`config.mk`:
```
export PLATFORM = ihp-sg13g2
export DESIGN_NAME = reg_scoreboard
export DESIGN_NICKNAME = d
export VERILOG_FILES = /design/src/rtl/reg_scoreboard_pkg.sv /design/src/rtl/reg_scoreboard_sb_match.sv /design/src/rtl/reg_scoreboard.sv
export SDC_FILE = /design/constraint.sdc
export NUM_CORES = 1
export LEC_CHECK = 0
export ABC_AREA = 1
export ABC_CLOCK_PERIOD_IN_PS = 2650
export BUFFER_PORTS_ARGS = -buffer_cell sg13g2_buf_2
export CORE_ASPECT_RATIO = 0.8
export CORE_MARGIN = 22
export CORE_UTILIZATION = 61
export CTS_CLUSTER_SIZE = 8
export DETAILED_ROUTE_END_ITERATION = 6
export PLACE_DENSITY_LB_ADDON = 0.25
export SLEW_MARGIN = 20
export SYNTH_ARGS = -nofsm -noshare
export SYNTH_HDL_FRONTEND = slang
export SYNTH_SLANG_ARGS = --single-unit
```
`constraint.sdc`:
```
create_clock -name clk_i -period 2.65 [get_ports clk_i]
set_input_delay 0.53 -clock clk_i [delete_from_list [all_inputs] [get_ports clk_i]]
set_output_delay 0.53 -clock clk_i [all_outputs]
set_load 0.05 [all_outputs]
```
`src/rtl/reg_scoreboard_pkg.sv`:
```
// -----------------------------------------------------------------------------
// reg_scoreboard_pkg
// Shared definitions for the register scoreboard:
//   REG_IDX_W            register-index width (5 -> x0..x31)
//   reg_idx_t            register-index type
//   REG_ZERO             index of the hard-wired zero register
//   MAX_OUTSTANDING_DEF  default number of simultaneously pending registers
//   idx_onehot()         decodes an index into a 32-bit one-hot vector
// -----------------------------------------------------------------------------
package reg_scoreboard_pkg;

    localparam int REG_IDX_W           = 5;
    localparam int NUM_REGS            = 32;
    localparam int MAX_OUTSTANDING_DEF = 4;

    typedef logic [REG_IDX_W-1:0] reg_idx_t;
    typedef logic [NUM_REGS-1:0]  reg_vec_t;

    localparam reg_idx_t REG_ZERO = '0;

    // One-hot decode of a register index, gated by an enable. x0 never
    // decodes to a set bit, so callers never need to special-case it.
    function automatic reg_vec_t idx_onehot(input reg_idx_t idx, input logic en);
        reg_vec_t v;
        v = '0;
        if (en && (idx != REG_ZERO)) begin
            v[idx] = 1'b1;
        end
        return v;
    endfunction

endpackage

```
`src/rtl/reg_scoreboard_sb_match.sv`:
```
// -----------------------------------------------------------------------------
// reg_scoreboard_sb_match
// Combinational lookup of one register index in the pending vector.
//   idx_i        register index to look up
//   use_i        the lookup is meaningful (source actually read / rd checked)
//   pend_i       pending vector, bit 0 always 0
//   wbk_valid_i  writeback retiring this cycle   (SCOREBOARD_BYPASS_EN only)
//   wbk_rd_i     retiring register index         (SCOREBOARD_BYPASS_EN only)
//   hit_o        index is pending (and not being retired when bypassed)
// Configuration macro: SCOREBOARD_BYPASS_EN -- when defined, a register being
// retired in the current cycle is treated as already free, relying on the
// register-file write-through path.
// -----------------------------------------------------------------------------
module reg_scoreboard_sb_match
    import reg_scoreboard_pkg::*;
(
    input  reg_idx_t idx_i,
    input  logic     use_i,
    input  reg_vec_t pend_i,
`ifdef SCOREBOARD_BYPASS_EN
    input  logic     wbk_valid_i,
    input  reg_idx_t wbk_rd_i,
`endif
    output logic     hit_o
);

    logic raw_hit;

    // x0 can never be pending; the explicit compare keeps that true even if
    // pend_i[0] were ever disturbed upstream.
    assign raw_hit = use_i && (idx_i != REG_ZERO) && pend_i[idx_i];

`ifdef SCOREBOARD_BYPASS_EN
    logic retiring;
    assign retiring = wbk_valid_i && (wbk_rd_i == idx_i);
    assign hit_o    = raw_hit && !retiring;
`else
    assign hit_o    = raw_hit;
`endif

endmodule

```
`src/rtl/reg_scoreboard.sv`:
```
// -----------------------------------------------------------------------------
// reg_scoreboard
// Tracks destination registers of in-flight long-latency instructions
// (loads, multi-cycle MUL/DIV) from issue out of Decode until Writeback
// retires them, and raises a Decode stall request on RAW/WAW/capacity hazards.
//
// Ports:
//   clk_i, rst_i                 clock, asynchronous active-high reset
//   dec_valid_i                  Decode holds a valid instruction
//   dec_rs1_i/_use_i             source 1 index / actually read
//   dec_rs2_i/_use_i             source 2 index / actually read
//   dec_rd_i                     destination index
//   dec_long_i                   instruction is long-latency
//   dec_issue_i                  instruction leaves Decode this cycle
//   flush2exe_i                  kill of the instruction now in Execute
//   flush_all_i                  system jump, kills everything in flight
//   wbk_valid_i, wbk_rd_i        long-latency retire port
//   is_load_hazard_o             combinational stall request
//   pending_o                    registered pending vector (bit 0 always 0)
//   count_o                      registered number of pending registers
//   full_o                       registered count_o == MAX_OUTSTANDING
//
// Configuration macro: SCOREBOARD_BYPASS_EN (see reg_scoreboard_sb_match).
// -----------------------------------------------------------------------------
module reg_scoreboard
    import reg_scoreboard_pkg::*;
#(
    parameter int MAX_OUTSTANDING = MAX_OUTSTANDING_DEF
)
(
    input  logic        clk_i,
    input  logic        rst_i,
    input  logic        dec_valid_i,
    input  logic [4:0]  dec_rs1_i,
    input  logic [4:0]  dec_rs2_i,
    input  logic        dec_rs1_use_i,
    input  logic        dec_rs2_use_i,
    input  logic [4:0]  dec_rd_i,
    input  logic        dec_long_i,
    input  logic        dec_issue_i,
    input  logic        flush2exe_i,
    input  logic        flush_all_i,
    input  logic        wbk_valid_i,
    input  logic [4:0]  wbk_rd_i,
    output logic        is_load_hazard_o,
    output logic [31:0] pending_o,
    output logic [4:0]  count_o,
    output logic        full_o
);

    localparam logic [4:0] MAX_CNT = 5'(MAX_OUTSTANDING);

    // ---------------------------------------------------------------------
    // State
    // ---------------------------------------------------------------------
    reg_vec_t   pend_q, pend_d;
    logic [4:0] count_q, count_d;
    logic       full_q, full_d;
    reg_idx_t   last_rd_q, last_rd_d;
    logic       last_vld_q, last_vld_d;

    // ---------------------------------------------------------------------
    // Event decode
    // ---------------------------------------------------------------------
    logic     set_en, ret_en, kill_en;
    logic     set_inc, kill_dec;
    reg_vec_t set_vec, ret_vec, kill_vec, clr_vec;

    assign set_en  = dec_issue_i && dec_long_i && (dec_rd_i != REG_ZERO);
    // Retiring a register that is not pending is a no-op.
    assign ret_en  = wbk_valid_i && (wbk_rd_i != REG_ZERO) && pend_q[wbk_rd_i];
    assign kill_en = flush2exe_i && last_vld_q && pend_q[last_rd_q];

    assign set_vec  = idx_onehot(dec_rd_i,  set_en);
    assign ret_vec  = idx_onehot(wbk_rd_i,  ret_en);
    assign kill_vec = idx_onehot(last_rd_q, kill_en);
    assign clr_vec  = ret_vec | kill_vec;

    // Count changes are derived per distinct bit so the count can never drift
    // from the population of pend_q:
    //  - a kill of the register also retiring this cycle is counted once;
    //  - a set only adds if the bit is not already pending after clears
    //    (a bypassed retire followed by re-issue of the same rd is net zero).
    assign kill_dec = kill_en && !(ret_en && (wbk_rd_i == last_rd_q));
    assign set_inc  = set_en && !(pend_q[dec_rd_i] && !clr_vec[dec_rd_i]);

    // ---------------------------------------------------------------------
    // Per-register next state; flush_all wins over every set/retire/kill.
    // ---------------------------------------------------------------------
    genvar gi;
    generate
        for (gi = 0; gi < NUM_REGS; gi++) begin : g_pend
            if (gi == 0) begin : g_zero
                assign pend_d[gi] = 1'b0;
            end else begin : g_reg
                assign pend_d[gi] = !flush_all_i &&
                                    ((pend_q[gi] && !clr_vec[gi]) || set_vec[gi]);
            end
        end
    endgenerate

    always_comb begin
        count_d    = count_q;
        last_rd_d  = last_rd_q;
        last_vld_d = 1'b0;

        if (flush_all_i) begin
            count_d    = '0;
            last_vld_d = 1'b0;
        end else begin
            count_d = count_q + 5'(set_inc) - 5'(ret_en) - 5'(kill_dec);
            if (set_en) begin
                last_rd_d  = dec_rd_i;
                last_vld_d = 1'b1;
            end
        end

        full_d = (count_d == MAX_CNT);
    end

    always_ff @(posedge clk_i or posedge rst_i) begin
        if (rst_i) begin
            pend_q     <= '0;
            count_q    <= '0;
            full_q     <= 1'b0;
            last_rd_q  <= REG_ZERO;
            last_vld_q <= 1'b0;
        end else begin
            pend_q     <= pend_d;
            count_q    <= count_d;
            full_q     <= full_d;
            last_rd_q  <= last_rd_d;
            last_vld_q <= last_vld_d;
        end
    end

    // ---------------------------------------------------------------------
    // Hazard detection
    // ---------------------------------------------------------------------
    logic hit_rs1, hit_rs2, hit_rd;

    reg_scoreboard_sb_match u_match_rs1 (
        .idx_i       (dec_rs1_i),
        .use_i       (dec_rs1_use_i),
        .pend_i      (pend_q),
`ifdef SCOREBOARD_BYPASS_EN
        .wbk_valid_i (wbk_valid_i),
        .wbk_rd_i    (wbk_rd_i),
`endif
        .hit_o       (hit_rs1)
    );

    reg_scoreboard_sb_match u_match_rs2 (
        .idx_i       (dec_rs2_i),
        .use_i       (dec_rs2_use_i),
        .pend_i      (pend_q),
`ifdef SCOREBOARD_BYPASS_EN
        .wbk_valid_i (wbk_valid_i),
        .wbk_rd_i    (wbk_rd_i),
`endif
        .hit_o       (hit_rs2)
    );

    // WAW: rd is always checked; x0 is filtered inside the matcher.
    reg_scoreboard_sb_match u_match_rd (
        .idx_i       (dec_rd_i),
        .use_i       (1'b1),
        .pend_i      (pend_q),
`ifdef SCOREBOARD_BYPASS_EN
        .wbk_valid_i (wbk_valid_i),
        .wbk_rd_i    (wbk_rd_i),
`endif
        .hit_o       (hit_rd)
    );

    assign is_load_hazard_o = dec_valid_i &&
                              (hit_rs1 || hit_rs2 || hit_rd || (dec_long_i && full_q));

    assign pending_o = pend_q;
    assign count_o   = count_q;
    assign full_o    = full_q;

endmodule

```
==> impl_results.rst, run 1 <==
.. list-table::
   :header-rows: 1

   * - Metric
     - Value
   * - Slowest cell delay on critical path
     - 0.14 ns
   * - Reg2Reg Setup Slack
     - 0.14 ns
   * - End of the worst register-to-register path
     - full_o$_DFF_PP0_
   * - Cells after synthesis
     - 778
   * - Cell Area, Synth
     - 8720 µm²
   * - Origin of the critical flop-to-flop path
     - last_rd_q[4]$_DFFE_PP0P_
   * - Portion of the post-synthesis area used by sequential elements
     - 24.2%
   * - Most common cell in the synthesized netlist
     - nand2_1
   * - Largest driver fanout on the critical path
     - 8
   * - Worst slew pin tran
     - 0.404 ns
   * - Clock insertion delay at the later pin of the skew report
     - 0.24 ns
   * - Crit path capture type
     - register
   * - Final HPWL DP
     - 21.6 mm
   * - Max rail drop VDD
     - 6.63 mV
   * - Ratio of final minimum period to clock period
     - 97.3%
   * - Count of H-tree levels built during CTS
     - 3
   * - Cell count along the critical path
     - 29
   * - Global-route total usage across every layer
     - 13.2%
   * - Detailed-router iteration count before antenna repair
     - 5
   * - Number of port buffers
     - 67
   * - Metal3 routed WL
     - 11.9 mm
   * - Antenna violations before repair
     - 0
   * - Remaining antenna violation count after routing
     - 0
   * - Net total in the final layout
     - 933
   * - Synth top cells by count
     - nand2_1 (161), nor2_1 (92), nand3_1 (75), inv_1 (70), a21oi_1 (64)
   * - Total wire length
     - 26.5 mm
   * - Site row count
     - 28
   * - Critical path arrival
     - 2.70 ns
   * - FF-to-FF path depth
     - 23
   * - Worst Hold Launch
     - last_rd_q[1]$_DFFE_PP0P_
   * - Gr ovfl total
     - 0
   * - Total power density per cell area
     - 157 nW/µm²
   * - Startpoint of the most critical setup path
     - wbk_rd_i[0]
   * - Number of synthesized register bits
     - 43
   * - Maximum number of pins on one net before global-route repair
     - 9
   * - Placer congestion estimate
     - 0.609
   * - Fill cell instance count of the final layout
     - 785
   * - Number of cells in the design after placement
     - 887
   * - Total CTS buffers
     - 9
   * - Post-synth cell types
     - 32
   * - CP Capture Point
     - full_o$_DFF_PP0_
   * - Boundary pin count
     - 69
   * - Maximum clock frequency
     - 388 MHz
   * - Clock slew at reported path FFs
     - 0.05 ns
   * - Width of the chip
     - 178 µm
   * - Required arrival time at the worst endpoint
     - 2.77 ns
   * - Worst hold-check path type
     - reg2reg
   * - Sequential cell area
     - 2110 µm²
   * - Metal4 Wirelength
     - 2.96 mm
   * - Full die area
     - 26800 µm²
   * - Number of buffer and inverter instances along the worst setup path
     - 4
   * - CTS tree
     - built
   * - WL per Instance
     - 29.2 µm
   * - Effective utilization at floorplan
     - 61.8%
   * - Slew headroom
     - 83.9%
   * - Number of DRC violations after detailed routing
     - 0
   * - Synth-to-layout area growth
     - 10.2%
   * - Buffer levels on the longest clock path
     - 2
   * - Metal2 routed wirelength after detailed routing
     - 11.2 mm
   * - Clock root cell
     - buf_4
   * - Global-route wire length before repair
     - 39.6 mm
   * - Fraction of synthesized cell area taken by the top area cell type
     - 24.2%
   * - Most common cell type on the critical path
     - nand2_2
   * - Placeable core region
     - 14100 µm²
   * - Number of max-fanout violations in the final report
     - 0
   * - Fraction of layout cells with a size suffix above 1
     - 20.3%
   * - Die Span Y
     - 151 µm
   * - Final setup violation count
     - 0
   * - Post-Route Hold Slack
     - 0.391 ns
   * - Final clock skew
     - 0.00421 ns
   * - DR vias
     - 6294
   * - Leakage component of the power
     - 0.317 µW
   * - Max-cap violations
     - 0
   * - Final Non-Filler Cells
     - 906
   * - Number of hold-slack violations in the final timing report
     - 0
   * - Via density
     - 6.95
   * - Number of nets in the synthesized netlist
     - 808
   * - Most area-consuming cells after synthesis
     - dfrbpq_1 (24%), nand2_1 (13%), nand3_1 (7.8%)
   * - Ys flop type
     - dfrbpq_1
   * - Synthesized area per cell
     - 11.2 µm²
   * - Top cell type by total area after synthesis
     - dfrbpq_1
   * - Multi-input gate area in the final layout
     - 5560 µm²
   * - Top Family by Delay on Critical Path
     - simple AND/OR/NAND/NOR gates
   * - Pwr Total
     - 1510 µW
   * - Startpoint Class
     - primary input
   * - Number of global-route vias before repair
     - 5741
   * - Final core utilization
     - 68.1%
   * - Type of the setup path with the least slack
     - in2reg
   * - Number of diodes added for antenna fixing
     - 0
   * - Post-layout minimum cycle time
     - 2.58 ns
   * - Result of the run
     - finished, final reports clean
   * - Synth warn
     - 1
   * - Pins over their slew limit
     - 0
   * - CP max-delay cell
     - nand2_2
   * - Number of DRC markers in iteration 0
     - 705
   * - Total number of tap cells
     - 0
   * - Sink Count
     - 43
-- worst register-to-register path: cells and delay by family (launching register included) --
kind,cells,stage delay (ns)
and+or+nand+nor,21,1.81
buffers and inverters,2,0.29
DFF,1,0.29
-- metal layers --
layer	GRT usage, %	part of all wire, %	vias to the layer above
Metal3	21.2	45	542
Metal2	31.6	42	2835
Metal5	0.264	1.5	-
Metal4	1.03	11	43
Metal1	-	-	2874
-- state kept, by name, indices dropped and copies added, names as in the netlist --
name        flops
last_rd_q       5
pending_o      31
full_o          1
count_o         5
last_vld_q      1
-- repair_timing --
item,CTS,global route
resized for setup,0,5
setup buffers,0,5
hold buffers,0,0
endpoints found under the setup margin,0,5
-- kinds of logic after synthesis --
group	Yosys count	share of synthesized area [%]
buffers and inverters	120	12.1
DFF	43	24.2
and+or+nand+nor	485	48.9
AOI/OAI and AO/OA	122	13.6
xor gates and xnor gates	7	1.16
other	1	0.0832
-- cells in the final DEF (no fill, tap or decap) --
| cell type | n |
|---|---|
| buf_2 | 75 |
| xor2_1 | 2 |
| nor3_2 | 15 |
| inv_2 | 4 |
| nand2b_2 | 1 |
| xnor2_1 | 5 |
| nor2_1 | 92 |
| a21oi_2 | 1 |
| and3_1 | 1 |
| nand3_1 | 75 |
| dfrbpq_2 | 1 |
| a21oi_1 | 64 |
| buf_8 | 1 |
| dfrbpq_1 | 42 |
| nor3_1 | 16 |
| buf_4 | 9 |
| nand2b_1 | 5 |
| o21ai_1 | 26 |
| a22oi_1 | 27 |
| nand4_1 | 42 |
| nand2_1 | 160 |
| nor2_2 | 32 |
| nand2_2 | 36 |
| inv_1 | 75 |
| buf_1 | 78 |
| inv_8 | 2 |
| nor2b_1 | 7 |
| nor2b_2 | 3 |
| inv_4 | 3 |
| a221oi_1 | 4 |
| inv_16 | 1 |
| tielo | 1 |
-- final cells by class --
type	count	share of cell area, %
Sequential cell	43	21.9
Clock buffer	9	1.36
Clock inverter	5	0.283
Timing Repair Buffer	154	13.2
Tie cell	1	0.0755
Inverter	80	5.34
Multi-Input combinational cell	614	57.8
-- worst min path at each step --
stage,endpoint,slack (ns),depth (start not counted)
2_1_floorplan,last_rd_q[0]$_DFFE_PP0P_,0.37,3
3_3_place_gp,pending_o[19]$_DFF_PP0_,0.37,2
3_5_place_dp,pending_o[19]$_DFF_PP0_,0.38,2
4_1_cts,pending_o[19]$_DFF_PP0_,0.39,2
5_1_grt,last_rd_q[1]$_DFFE_PP0P_,0.41,2
6_report,last_rd_q[1]$_DFFE_PP0P_,0.39,2
-- through the flow --
step | worst slack (ns) | area, µm² | TNS (ns)
floorplan | 0.391 | 8720 | 0
global placement | 0.0906 | 9390 | 0
detailed placement | -0.0290 | 9390 | -0.0290
CTS | 0.0500 | 9550 | 0
global route | -0.0430 | 9610 | -0.0430
finish | 0.0717 | 9610 | 0
-- where the power goes --
part | internal, µW | switching [µW] | total, µW
Clock | 130 | 152 | 282
Sequential | 901 | 27.4 | 928
Combinational | 85.3 | 215 | 300
Note: power is estimated with default switching activity, not from simulation.
==> run 2: changes to the inputs <==
--- a/config.mk
+++ b/config.mk
@@ -5,7 +5,7 @@
 export SDC_FILE = /design/constraint.sdc
 export NUM_CORES = 1
 export LEC_CHECK = 0
-export ABC_AREA = 1
+export ABC_AREA = 0
 export ABC_CLOCK_PERIOD_IN_PS = 2650
 export BUFFER_PORTS_ARGS = -buffer_cell sg13g2_buf_2
 export CORE_ASPECT_RATIO = 0.8
==> run 2 against run 1 <==
Against the previous run:
- largest power group unchanged
- clock-buffer cell count unchanged
- critical endpoint unchanged
- wire length decreased by 4.8%
- sequential power increased by 1%
- critical path depth decreased by 16
- synthesized cell count decreased by 27%
- core utilization increased by 1.0 points
- highest routed layer unchanged
- cell count decreased by 24%
- critical path type unchanged
- synthesized area decreased by 1.9%
- clock power increased by 6%
- sequential share of layout area increased by 0.74 points
- register-to-register slack about the same
==> impl_results.rst, run 2 <==
.. list-table::
   :header-rows: 1

   * - Metric
     - Value
   * - Number of nets in the synthesized netlist
     - 601 (was 808)
   * - Final clock skew
     - 0.0115 ns (was 0.00421 ns)
   * - Sequential cell area
     - 2110 µm² (about the same)
   * - CTS tree
     - built (unchanged)
   * - Number of synthesized register bits
     - 43 (unchanged)
   * - Remaining antenna violation count after routing
     - 0 (unchanged)
   * - Maximum number of pins on one net before global-route repair
     - 9 (unchanged)
   * - Global-route total usage across every layer
     - 12.8% (was 13.2%)
   * - Number of DRC violations after detailed routing
     - 0 (unchanged)
   * - Detailed-router iteration count before antenna repair
     - 4 (was 5)
   * - Highest-count cells in the layout ignoring fill and taps
     - buf_1 (90), buf_2 (71), nor2_1 (62), a22oi_1 (56), mux2_1 (42) (was nand2_1 (160), nor2_1 (92), buf_1 (78))
   * - Buffer levels on the longest clock path
     - 2 (unchanged)
   * - Total number of tap cells
     - 0 (unchanged)
   * - Worst slack, placed
     - -0.102 ns (was -0.0290 ns)
   * - Fraction of synthesized cell area taken by the top area cell type
     - 24.6% (was 24.2%)
   * - Global-route wire length before repair
     - 37.8 mm (was 39.6 mm)
   * - Placeable core region
     - 13500 µm² (was 14100 µm²)
   * - Number of hold-slack violations in the final timing report
     - 0 (unchanged)
   * - Clock insertion delay at the later pin of the skew report
     - 0.25 ns (was 0.24 ns)
   * - Synth top cells by count
     - nor2_1 (62), a22oi_1 (56), dfrbpq_1 (43), mux2_1 (42), nand2_1 (39) (was nand2_1 (161), nor2_1 (92), nand3_1 (75), inv_1 (70), a21oi_1 (64))
   * - Fraction of layout cells with a size suffix above 1
     - 15.6% (was 20.3%)
   * - Number of max-fanout violations in the final report
     - 0 (unchanged)
   * - Width of the chip
     - 176 µm (was 178 µm)
   * - Effective utilization at floorplan
     - 63.6% (was 61.8%)
   * - Cells after synthesis
     - 571 (was 778)
   * - Pwr Total
     - 1680 µW (was 1510 µW)
   * - Slew headroom
     - 86.5% (was 83.9%)
   * - End of the worst register-to-register path
     - full_o$_DFF_PP0_ (unchanged)
   * - Portion of the post-synthesis area used by sequential elements
     - 24.6% (was 24.2%)
   * - Required arrival time at the worst endpoint
     - 2.75 ns (was 2.77 ns)
   * - WL per Instance
     - 36.3 µm (was 29.2 µm)
   * - Number of DRC markers in iteration 0
     - 616 (was 705)
   * - Most common cell in the synthesized netlist
     - nor2_1 (was nand2_1)
   * - Largest driver fanout on the critical path
     - 8 (unchanged)
   * - Max-cap violations
     - 0 (unchanged)
   * - Number of diodes added for antenna fixing
     - 0 (unchanged)
   * - Result of the run
     - finished, final reports clean (unchanged)
   * - Count of H-tree levels built during CTS
     - 3 (unchanged)
   * - DR vias
     - 5427 (was 6294)
   * - Max rail drop VDD
     - 1.92 mV (was 6.63 mV)
   * - Pins over their slew limit
     - 0 (unchanged)
   * - Synth-to-layout area growth
     - 8.71% (was 10.2%)
   * - Number of flip-flops in the largest register
     - 31 (unchanged)
   * - Cell Area, Synth
     - 8560 µm² (was 8720 µm²)
   * - Final HPWL DP
     - 20.4 mm (was 21.6 mm)
   * - Worst hold-check path type
     - reg2reg (unchanged)
   * - Top cell type by total area after synthesis
     - dfrbpq_1 (unchanged)
   * - Boundary pin count
     - 69 (unchanged)
   * - Number of global-route vias before repair
     - 5185 (was 5741)
   * - Leakage component of the power
     - 0.304 µW (was 0.317 µW)
   * - Site row count
     - 27 (was 28)
   * - Synth warn
     - 1 (unchanged)
   * - Via density
     - 7.83 (was 6.95)
   * - Clock slew at reported path FFs
     - 0.05 ns (about the same)
   * - Total power density per cell area
     - 180 nW/µm² (was 157 nW/µm²)
   * - Final setup violation count
     - 0 (unchanged)
   * - Most area-consuming cells after synthesis
     - dfrbpq_1 (25%), mux4_1 (12%), mux2_1 (8.9%) (was dfrbpq_1 (24%), nand2_1 (13%), nand3_1 (7.8%))
   * - Gr ovfl total
     - 0 (unchanged)
   * - Reg2Reg Setup Slack
     - 0.14 ns (about the same)
   * - Full die area
     - 26500 µm² (was 26800 µm²)
   * - Post-synth cell types
     - 40 (was 32)
   * - Total CTS buffers
     - 9 (unchanged)
   * - Unrepaired setup endpoints after global routing
     - no
   * - Ys flop type
     - dfrbpq_1 (unchanged)
   * - Antenna violations before repair
     - 0 (unchanged)
   * - Die Span Y
     - 150 µm (was 151 µm)
   * - Fill cell instance count of the final layout
     - 678 (was 785)
   * - Number of cells in the design after placement
     - 677 (was 887)
   * - Number of cells on the worst hold path
     - 2 (unchanged)
   * - Number of port buffers
     - 67 (unchanged)
   * - Sink Count
     - 43 (unchanged)
   * - Clock root cell
     - buf_4 (unchanged)
   * - Worst slew pin tran
     - 0.338 ns (was 0.404 ns)
   * - Type of the setup path with the least slack
     - in2reg (unchanged)
   * - Final worst slack
     - 0.0332 ns (was 0.0717 ns)
   * - FF-to-FF path depth
     - 13 (was 23)
   * - Placer congestion estimate
     - 0.647 (was 0.609)
   * - Net total in the final layout
     - 720 (was 933)
   * - Startpoint Class
     - primary input (unchanged)
   * - Post-layout minimum cycle time
     - 2.62 ns (was 2.58 ns)
   * - Synthesized area per cell
     - 15.0 µm² (was 11.2 µm²)
   * - Origin of the critical flop-to-flop path
     - last_rd_q[0]$_DFFE_PP0P_ (was last_rd_q[4]$_DFFE_PP0P_)
   * - Critical path arrival
     - 2.72 ns (was 2.70 ns)
   * - Maximum clock frequency
     - 382 MHz (was 388 MHz)
   * - Worst Hold Launch
     - count_o[4]$_DFF_PP0_ (was last_rd_q[1]$_DFFE_PP0P_)
   * - Most common library cell in the layout ignoring fill and taps
     - buf_1 (was nand2_1)
   * - Total wire length
     - 25.2 mm (was 26.5 mm)
   * - Ratio of final minimum period to clock period
     - 98.7% (was 97.3%)
   * - Final Non-Filler Cells
     - 693 (was 906)
   * - Crit path capture type
     - register (unchanged)
   * - Post-Route Hold Slack
     - 0.382 ns (was 0.391 ns)
   * - Worst hold endpoint
     - count_o[4]$_DFF_PP0_ (was last_rd_q[1]$_DFFE_PP0P_)
   * - Multi-input gate area in the final layout
     - 5540 µm² (was 5560 µm²)
-- run 2: per-stage QoR --
step                util (%)  TNS (ns)  cell area, µm²
floorplan                  -         0            8560
global placement        67.6   -0.0155            9100
detailed placement      67.6    -0.333            9100
CTS                     68.8         0            9260
global route            69.1         0            9310
finish                  69.1         0            9310
-- run 2: how the worst max path moves through the flow --
stage | slack, ns | cells past startpoint | start | endpoint
2_1_floorplan | 0.26 | 13 | wbk_rd_i[0] | full_o$_DFF_PP0_
3_3_place_gp | -0.01 | 13 | wbk_rd_i[0] | full_o$_DFF_PP0_
3_5_place_dp | -0.10 | 13 | wbk_rd_i[0] | full_o$_DFF_PP0_
4_1_cts | 0.03 | 12 | last_rd_q[0]$_DFFE_PP0P_ | full_o$_DFF_PP0_
5_1_grt | 0.0002 | 13 | wbk_rd_i[4] | count_o[3]$_DFF_PP0_
6_report | 0.03 | 13 | wbk_rd_i[0] | full_o$_DFF_PP0_
-- run 2: repair_timing --
action	in CTS	in global routing
pin swaps	0	2
gates resized for setup	1	5
endpoints found under the setup margin	1	6
hold buffers	0	0
setup buffers	0	2
-- run 2: final cells by class --
class | instances | area share (%)
Multi-Input combinational cell | 451 | 59.6
Sequential cell | 43 | 22.7
Timing Repair Buffer | 166 | 14.9
Clock buffer | 9 | 1.40
Inverter | 18 | 1.09
Clock inverter | 5 | 0.292
Tie cell | 1 | 0.0780
-- run 2: logic make-up after synthesis --
group / share of synthesized area, %
AND/OR/NAND/NOR: 27.2
AO/OA/AOI/OAI: 15.7
buffers and inverters: 10.6
multiplexers: 20.5
flip-flops: 24.6
XOR/XNOR: 1.36
other: 0.0848
-- run 2: per-layer routing --
layer,global-route usage (%),wire [µm],share of wire [%],vias up
Metal5,0.839,787,3.1,-
Metal1,-,-,-,2403
Metal2,30.0,10400,41,2489
Metal4,1.16,2660,11,63
Metal3,20.6,11400,45,472
-- run 2: worst max-delay path, cell delays in order --
cell and delay, ns:
buf_2 0.13, buf_8 0.12, mux2_1 0.17, nand3_1 0.06, and4_1 0.18, nand3b_1 0.24, a22oi_1 0.22, a221oi_1 0.14
a221oi_1 0.20, and4_2 0.24, a21o_1 0.15, mux2_1 0.18, a221oi_1 0.15
-- run 2: power breakdown --
| part | internal (µW) | switching (µW) |
|---|---|---|
| logic | 199 | 235 |
| registers | 910 | 31.0 |
| clock network | 131 | 169 |
| total | 1240 | 435 |
==> run 3: changes to the inputs <==
--- a/config.mk
+++ b/config.mk
@@ -8,13 +8,15 @@
 export ABC_AREA = 0
 export ABC_CLOCK_PERIOD_IN_PS = 2650
 export BUFFER_PORTS_ARGS = -buffer_cell sg13g2_buf_2
-export CORE_ASPECT_RATIO = 0.8
+export CORE_ASPECT_RATIO = 1.4
 export CORE_MARGIN = 22
-export CORE_UTILIZATION = 61
+export CORE_UTILIZATION = 62
+export CTS_BUF_LIST = sg13g2_buf_4 sg13g2_buf_8
 export CTS_CLUSTER_SIZE = 8
 export DETAILED_ROUTE_END_ITERATION = 6
 export PLACE_DENSITY_LB_ADDON = 0.25
 export SLEW_MARGIN = 20
 export SYNTH_ARGS = -nofsm -noshare
 export SYNTH_HDL_FRONTEND = slang
+export SYNTH_HIERARCHICAL = 1
 export SYNTH_SLANG_ARGS = --single-unit
==> run 3 against run 2 <==
Against the previous run:
- clock-buffer cell count stayed put
- sequential power is 0.9% lower
- synthesized area is 14% higher
- clock power is 43% higher
- maximum frequency is 2.1% higher
- core utilization is 0.058 points lower
- global-route usage is 2.0 points higher
- flip-flop and latch count stayed put
- sequential share of layout area is 3.0 points lower
- largest power group unchanged
==> impl_results.rst, run 3 <==
.. list-table::
   :header-rows: 1

   * - Metric
     - Value
   * - Antenna violations before repair
     - 0 (unchanged)
   * - Clock insertion delay at the later pin of the skew report
     - 0.18 ns (was 0.25 ns)
   * - Final HPWL DP
     - 25.9 mm (was 20.4 mm)
   * - Unrepaired setup endpoints after global routing
     - no (unchanged)
   * - Number of global-route vias before repair
     - 6140 (was 5185)
   * - Remaining antenna violation count after routing
     - 0 (unchanged)
   * - Final core utilization
     - 69.0% (was 69.1%)
   * - Critical path arrival
     - 2.60 ns (was 2.72 ns)
   * - Number of cells in the design after placement
     - 827 (was 677)
   * - Max-cap violations
     - 0 (unchanged)
   * - Slew headroom
     - 84.9% (was 86.5%)
   * - Fraction of layout cells with a size suffix above 1
     - 12.9% (was 15.6%)
   * - Total power density per cell area
     - 167 nW/µm² (was 180 nW/µm²)
   * - Fraction of synthesized cell area taken by the top area cell type
     - 21.6% (was 24.6%)
   * - Metal2 routed wirelength after detailed routing
     - 12.0 mm (was 10.4 mm)
   * - Sequential cell area
     - 2110 µm² (unchanged)
   * - Boundary pin count
     - 69 (unchanged)
   * - Startpoint Class
     - primary input (unchanged)
   * - Multi-input gate area in the final layout
     - 6600 µm² (was 5540 µm²)
   * - Number of diodes added for antenna fixing
     - 0 (unchanged)
   * - Metal4 Wirelength
     - 7.45 mm (was 2.66 mm)
   * - Maximum clock frequency
     - 390 MHz (was 382 MHz)
   * - Ordered cell list for the critical path
     - buf_2, buf_8, mux2_1, nand3_1, and4_1, nand3_1, buf_4, and2_1, a221oi_1, or4_1, and4_2, a21o_2, mux2_1, xor2_1, nor4_2 (was buf_2, buf_8, mux2_1, nand3_1, and4_1, nand3b_1, a22oi_1, a221oi_1, a221oi_1, and4_2, a21o_1, mux2_1, a221oi_1)
   * - Ys flop type
     - dfrbpq_1 (unchanged)
   * - Number of cells on the worst hold path
     - 2 (unchanged)
   * - Metal3 routed WL
     - 11.7 mm (was 11.4 mm)
   * - WL per Instance
     - 37.4 µm (was 36.3 µm)
   * - Via density
     - 7.97 (was 7.83)
   * - Synth warn
     - 6 (was 1)
   * - Final Non-Filler Cells
     - 843 (was 693)
   * - CTS tree
     - built (unchanged)
   * - Synth top cells by count
     - nor2_1 (78), mux2_1 (56), nand2_1 (54), a22oi_1 (46), dfrbpq_1 (43) (was nor2_1 (62), a22oi_1 (56), dfrbpq_1 (43), mux2_1 (42), nand2_1 (39))
   * - DR vias
     - 6717 (was 5427)
   * - Most common cell in the synthesized netlist
     - nor2_1 (unchanged)
   * - Highest-count cells in the layout ignoring fill and taps
     - buf_1 (122), nor2_1 (78), buf_2 (73), mux2_1 (56), nand2_1 (54) (was buf_1 (90), buf_2 (71), nor2_1 (62), a22oi_1 (56), mux2_1 (42))
   * - Most area-consuming cells after synthesis
     - dfrbpq_1 (22%), mux2_1 (10%), mux4_1 (8.6%) (was dfrbpq_1 (25%), mux4_1 (12%), mux2_1 (8.9%))
   * - Detailed-router iteration count before antenna repair
     - 5 (was 4)
   * - Number of max-fanout violations in the final report
     - 0 (unchanged)
   * - Global-route wire length before repair
     - 45.9 mm (was 37.8 mm)
   * - Gr ovfl total
     - 0 (unchanged)
   * - Type of the setup path with the least slack
     - in2reg (unchanged)
   * - Max rail drop VDD
     - 2.35 mV (was 1.92 mV)
   * - Worst hold-check path type
     - reg2reg (unchanged)
   * - Number of DRC markers in iteration 0
     - 901 (was 616)
   * - Total CTS buffers
     - 9 (unchanged)
   * - Design area
     - 10700 µm² (was 9310 µm²)
   * - Die Span Y
     - 192 µm (was 150 µm)
   * - Buffer levels on the longest clock path
     - 2 (unchanged)
   * - Final clock skew
     - 0.00658 ns (was 0.0115 ns)
   * - Global-route total usage across every layer
     - 14.9% (was 12.8%)
   * - Full die area
     - 28900 µm² (was 26500 µm²)
   * - Placeable core region
     - 15600 µm² (was 13500 µm²)
   * - Number of hold-slack violations in the final timing report
     - 0 (unchanged)
   * - Largest driver fanout on the critical path
     - 8 (unchanged)
   * - Leakage component of the power
     - 0.351 µW (was 0.304 µW)
   * - Portion of the post-synthesis area used by sequential elements
     - 21.6% (was 24.6%)
   * - Final setup violation count
     - 0 (unchanged)
   * - Most common library cell in the layout ignoring fill and taps
     - buf_1 (unchanged)
   * - Post-synth cell types
     - 43 (was 40)
   * - Total wire length
     - 31.5 mm (was 25.2 mm)
   * - Net total in the final layout
     - 870 (was 720)
   * - Synth-to-layout area growth
     - 10.2% (was 8.71%)
   * - CP max-delay cell
     - a221oi_1 (was nand3b_1)
   * - Clock root cell
     - buf_8 (was buf_4)
   * - Required arrival time at the worst endpoint
     - 2.69 ns (was 2.75 ns)
   * - Total number of tap cells
     - 0 (unchanged)
   * - Synthesized area per cell
     - 14.2 µm² (was 15.0 µm²)
   * - Result of the run
     - finished, final reports clean (unchanged)
   * - Cell Area, Synth
     - 9750 µm² (was 8560 µm²)
   * - Placer congestion estimate
     - 0.846 (was 0.647)
   * - Number of flip-flops in the largest register
     - 31 (unchanged)
   * - Site row count
     - 39 (was 27)
   * - Area after detailed placement
     - 10500 µm² (was 9100 µm²)
   * - Fill cell instance count of the final layout
     - 804 (was 678)
   * - Sink Count
     - 43 (unchanged)
   * - Number of port buffers
     - 67 (unchanged)
   * - Slowest cell delay on critical path
     - 0.21 ns (was 0.24 ns)
   * - Width of the chip
     - 150 µm (was 176 µm)
   * - Top cell type by total area after synthesis
     - dfrbpq_1 (unchanged)
   * - Maximum number of pins on one net before global-route repair
     - 9 (unchanged)
   * - Effective utilization at floorplan
     - 62.6% (was 63.6%)
   * - FF-to-FF path depth
     - 14 (was 13)
   * - Number of DRC violations after detailed routing
     - 0 (unchanged)
   * - Post-layout minimum cycle time
     - 2.56 ns (was 2.62 ns)
   * - Pins over their slew limit
     - 0 (unchanged)
   * - Worst slew pin tran
     - 0.379 ns (was 0.338 ns)
   * - Clock slew at reported path FFs
     - 0.03 ns (was 0.05 ns)
   * - Crit path capture type
     - register (unchanged)
   * - Sum of negative setup slack
     - 0 ns (unchanged)
   * - Cells after synthesis
     - 689 (was 571)
   * - Count of H-tree levels built during CTS
     - 3 (unchanged)
   * - Ratio of final minimum period to clock period
     - 96.7% (was 98.7%)
   * - Number of synthesized register bits
     - 43 (unchanged)
[run 3: cell count changes in the layout (fill, tap and decap cells not counted), moves of 13 or more]
cell	before	now
buf_1	90	122
nor4_1	4	17
nand4_1	11	33
nor2b_1	8	22
nand2_1	39	54
nor2_1	62	78
nand3_1	28	41
mux2_1	42	56
[run 3: cell type report]
| type | count | area share, % |
|---|---|---|
| Sequential cell | 43 | 19.6 |
| Clock buffer | 9 | 1.98 |
| Inverter | 21 | 1.08 |
| Clock inverter | 5 | 0.253 |
| Tie cell | 5 | 0.338 |
| Timing Repair Buffer | 200 | 15.3 |
| Multi-Input combinational cell | 560 | 61.4 |
[run 3: timing repair]
item                                    CTS  global route
hold buffers                              0             0
setup buffers                             0             2
endpoints found under the setup margin    0             2
gates resized for setup                   0             6
[run 3: logic make-up (layout without fill, tap and decap cells)]
| kind of cell | after synthesis | after routing | share of synthesized area (%) |
|---|---|---|---|
| compound gates | 123 | 123 | 13.8 |
| xor+xnor | 13 | 13 | 1.94 |
| buf+inv | 84 | 235 | 10.8 |
| flops | 43 | 43 | 21.6 |
| mux | 78 | 78 | 19.0 |
| other cells | 2 | 5 | 0.149 |
| simple gates | 346 | 346 | 32.6 |
[run 3: critical path: cells and delay by family]
| kind | cells | cell delay (ns) |
|---|---|---|
| multiplexers | 2 | 0.33 |
| XOR/XNOR | 1 | 0.11 |
| AND/OR/NAND/NOR | 7 | 0.92 |
| buffers and inverters | 3 | 0.36 |
| AO/OA/AOI/OAI | 2 | 0.34 |
[run 3: where the power goes]
group	switching, µW	total [µW]	internal (µW)
Sequential	28.4	933	905
Combinational	239	427	188
Clock	174	429	255
[run 3: metal layers]
metal / up-vias / share of wire, % / global-route usage (%)
Metal1: 2900 / - / -
Metal2: 3005 / 38 / 35.3
Metal3: 733 / 37 / 19.0
Metal4: 79 / 24 / 8.15
Metal5: - / 1.2 / 0
[run 3: path summary, 6_finish.rpt]
kind | from | to | slack (ns)
max | wbk_rd_i[1] | full_o$_DFF_PP0_ | 0.09
min | count_o[4]$_DFF_PP0_ | count_o[4]$_DFF_PP0_ | 0.39
max reg2reg | last_rd_q[0]$_DFFE_PP0P_ | full_o$_DFF_PP0_ | 0.14
min reg2reg | count_o[4]$_DFF_PP0_ | count_o[4]$_DFF_PP0_ | 0.39
max in group asynchronous | rst_i | pending_o[24]$_DFF_PP0_ | 1.37
min in group asynchronous | rst_i | pending_o[30]$_DFF_PP0_ | 0.72
[run 3: metrics by stage]
step / setup slack (ns) / power, µW / hold WS (ns)
global placement: -0.0206 / 1340 / 0.356
floorplan: 0.141 / 1260 / 0.337
CTS: 0.106 / 1770 / 0.385
detailed placement: -0.0672 / 1350 / 0.375
finish: 0.0863 / 1790 / 0.394
global route: 0.0215 / 1840 / 0.422
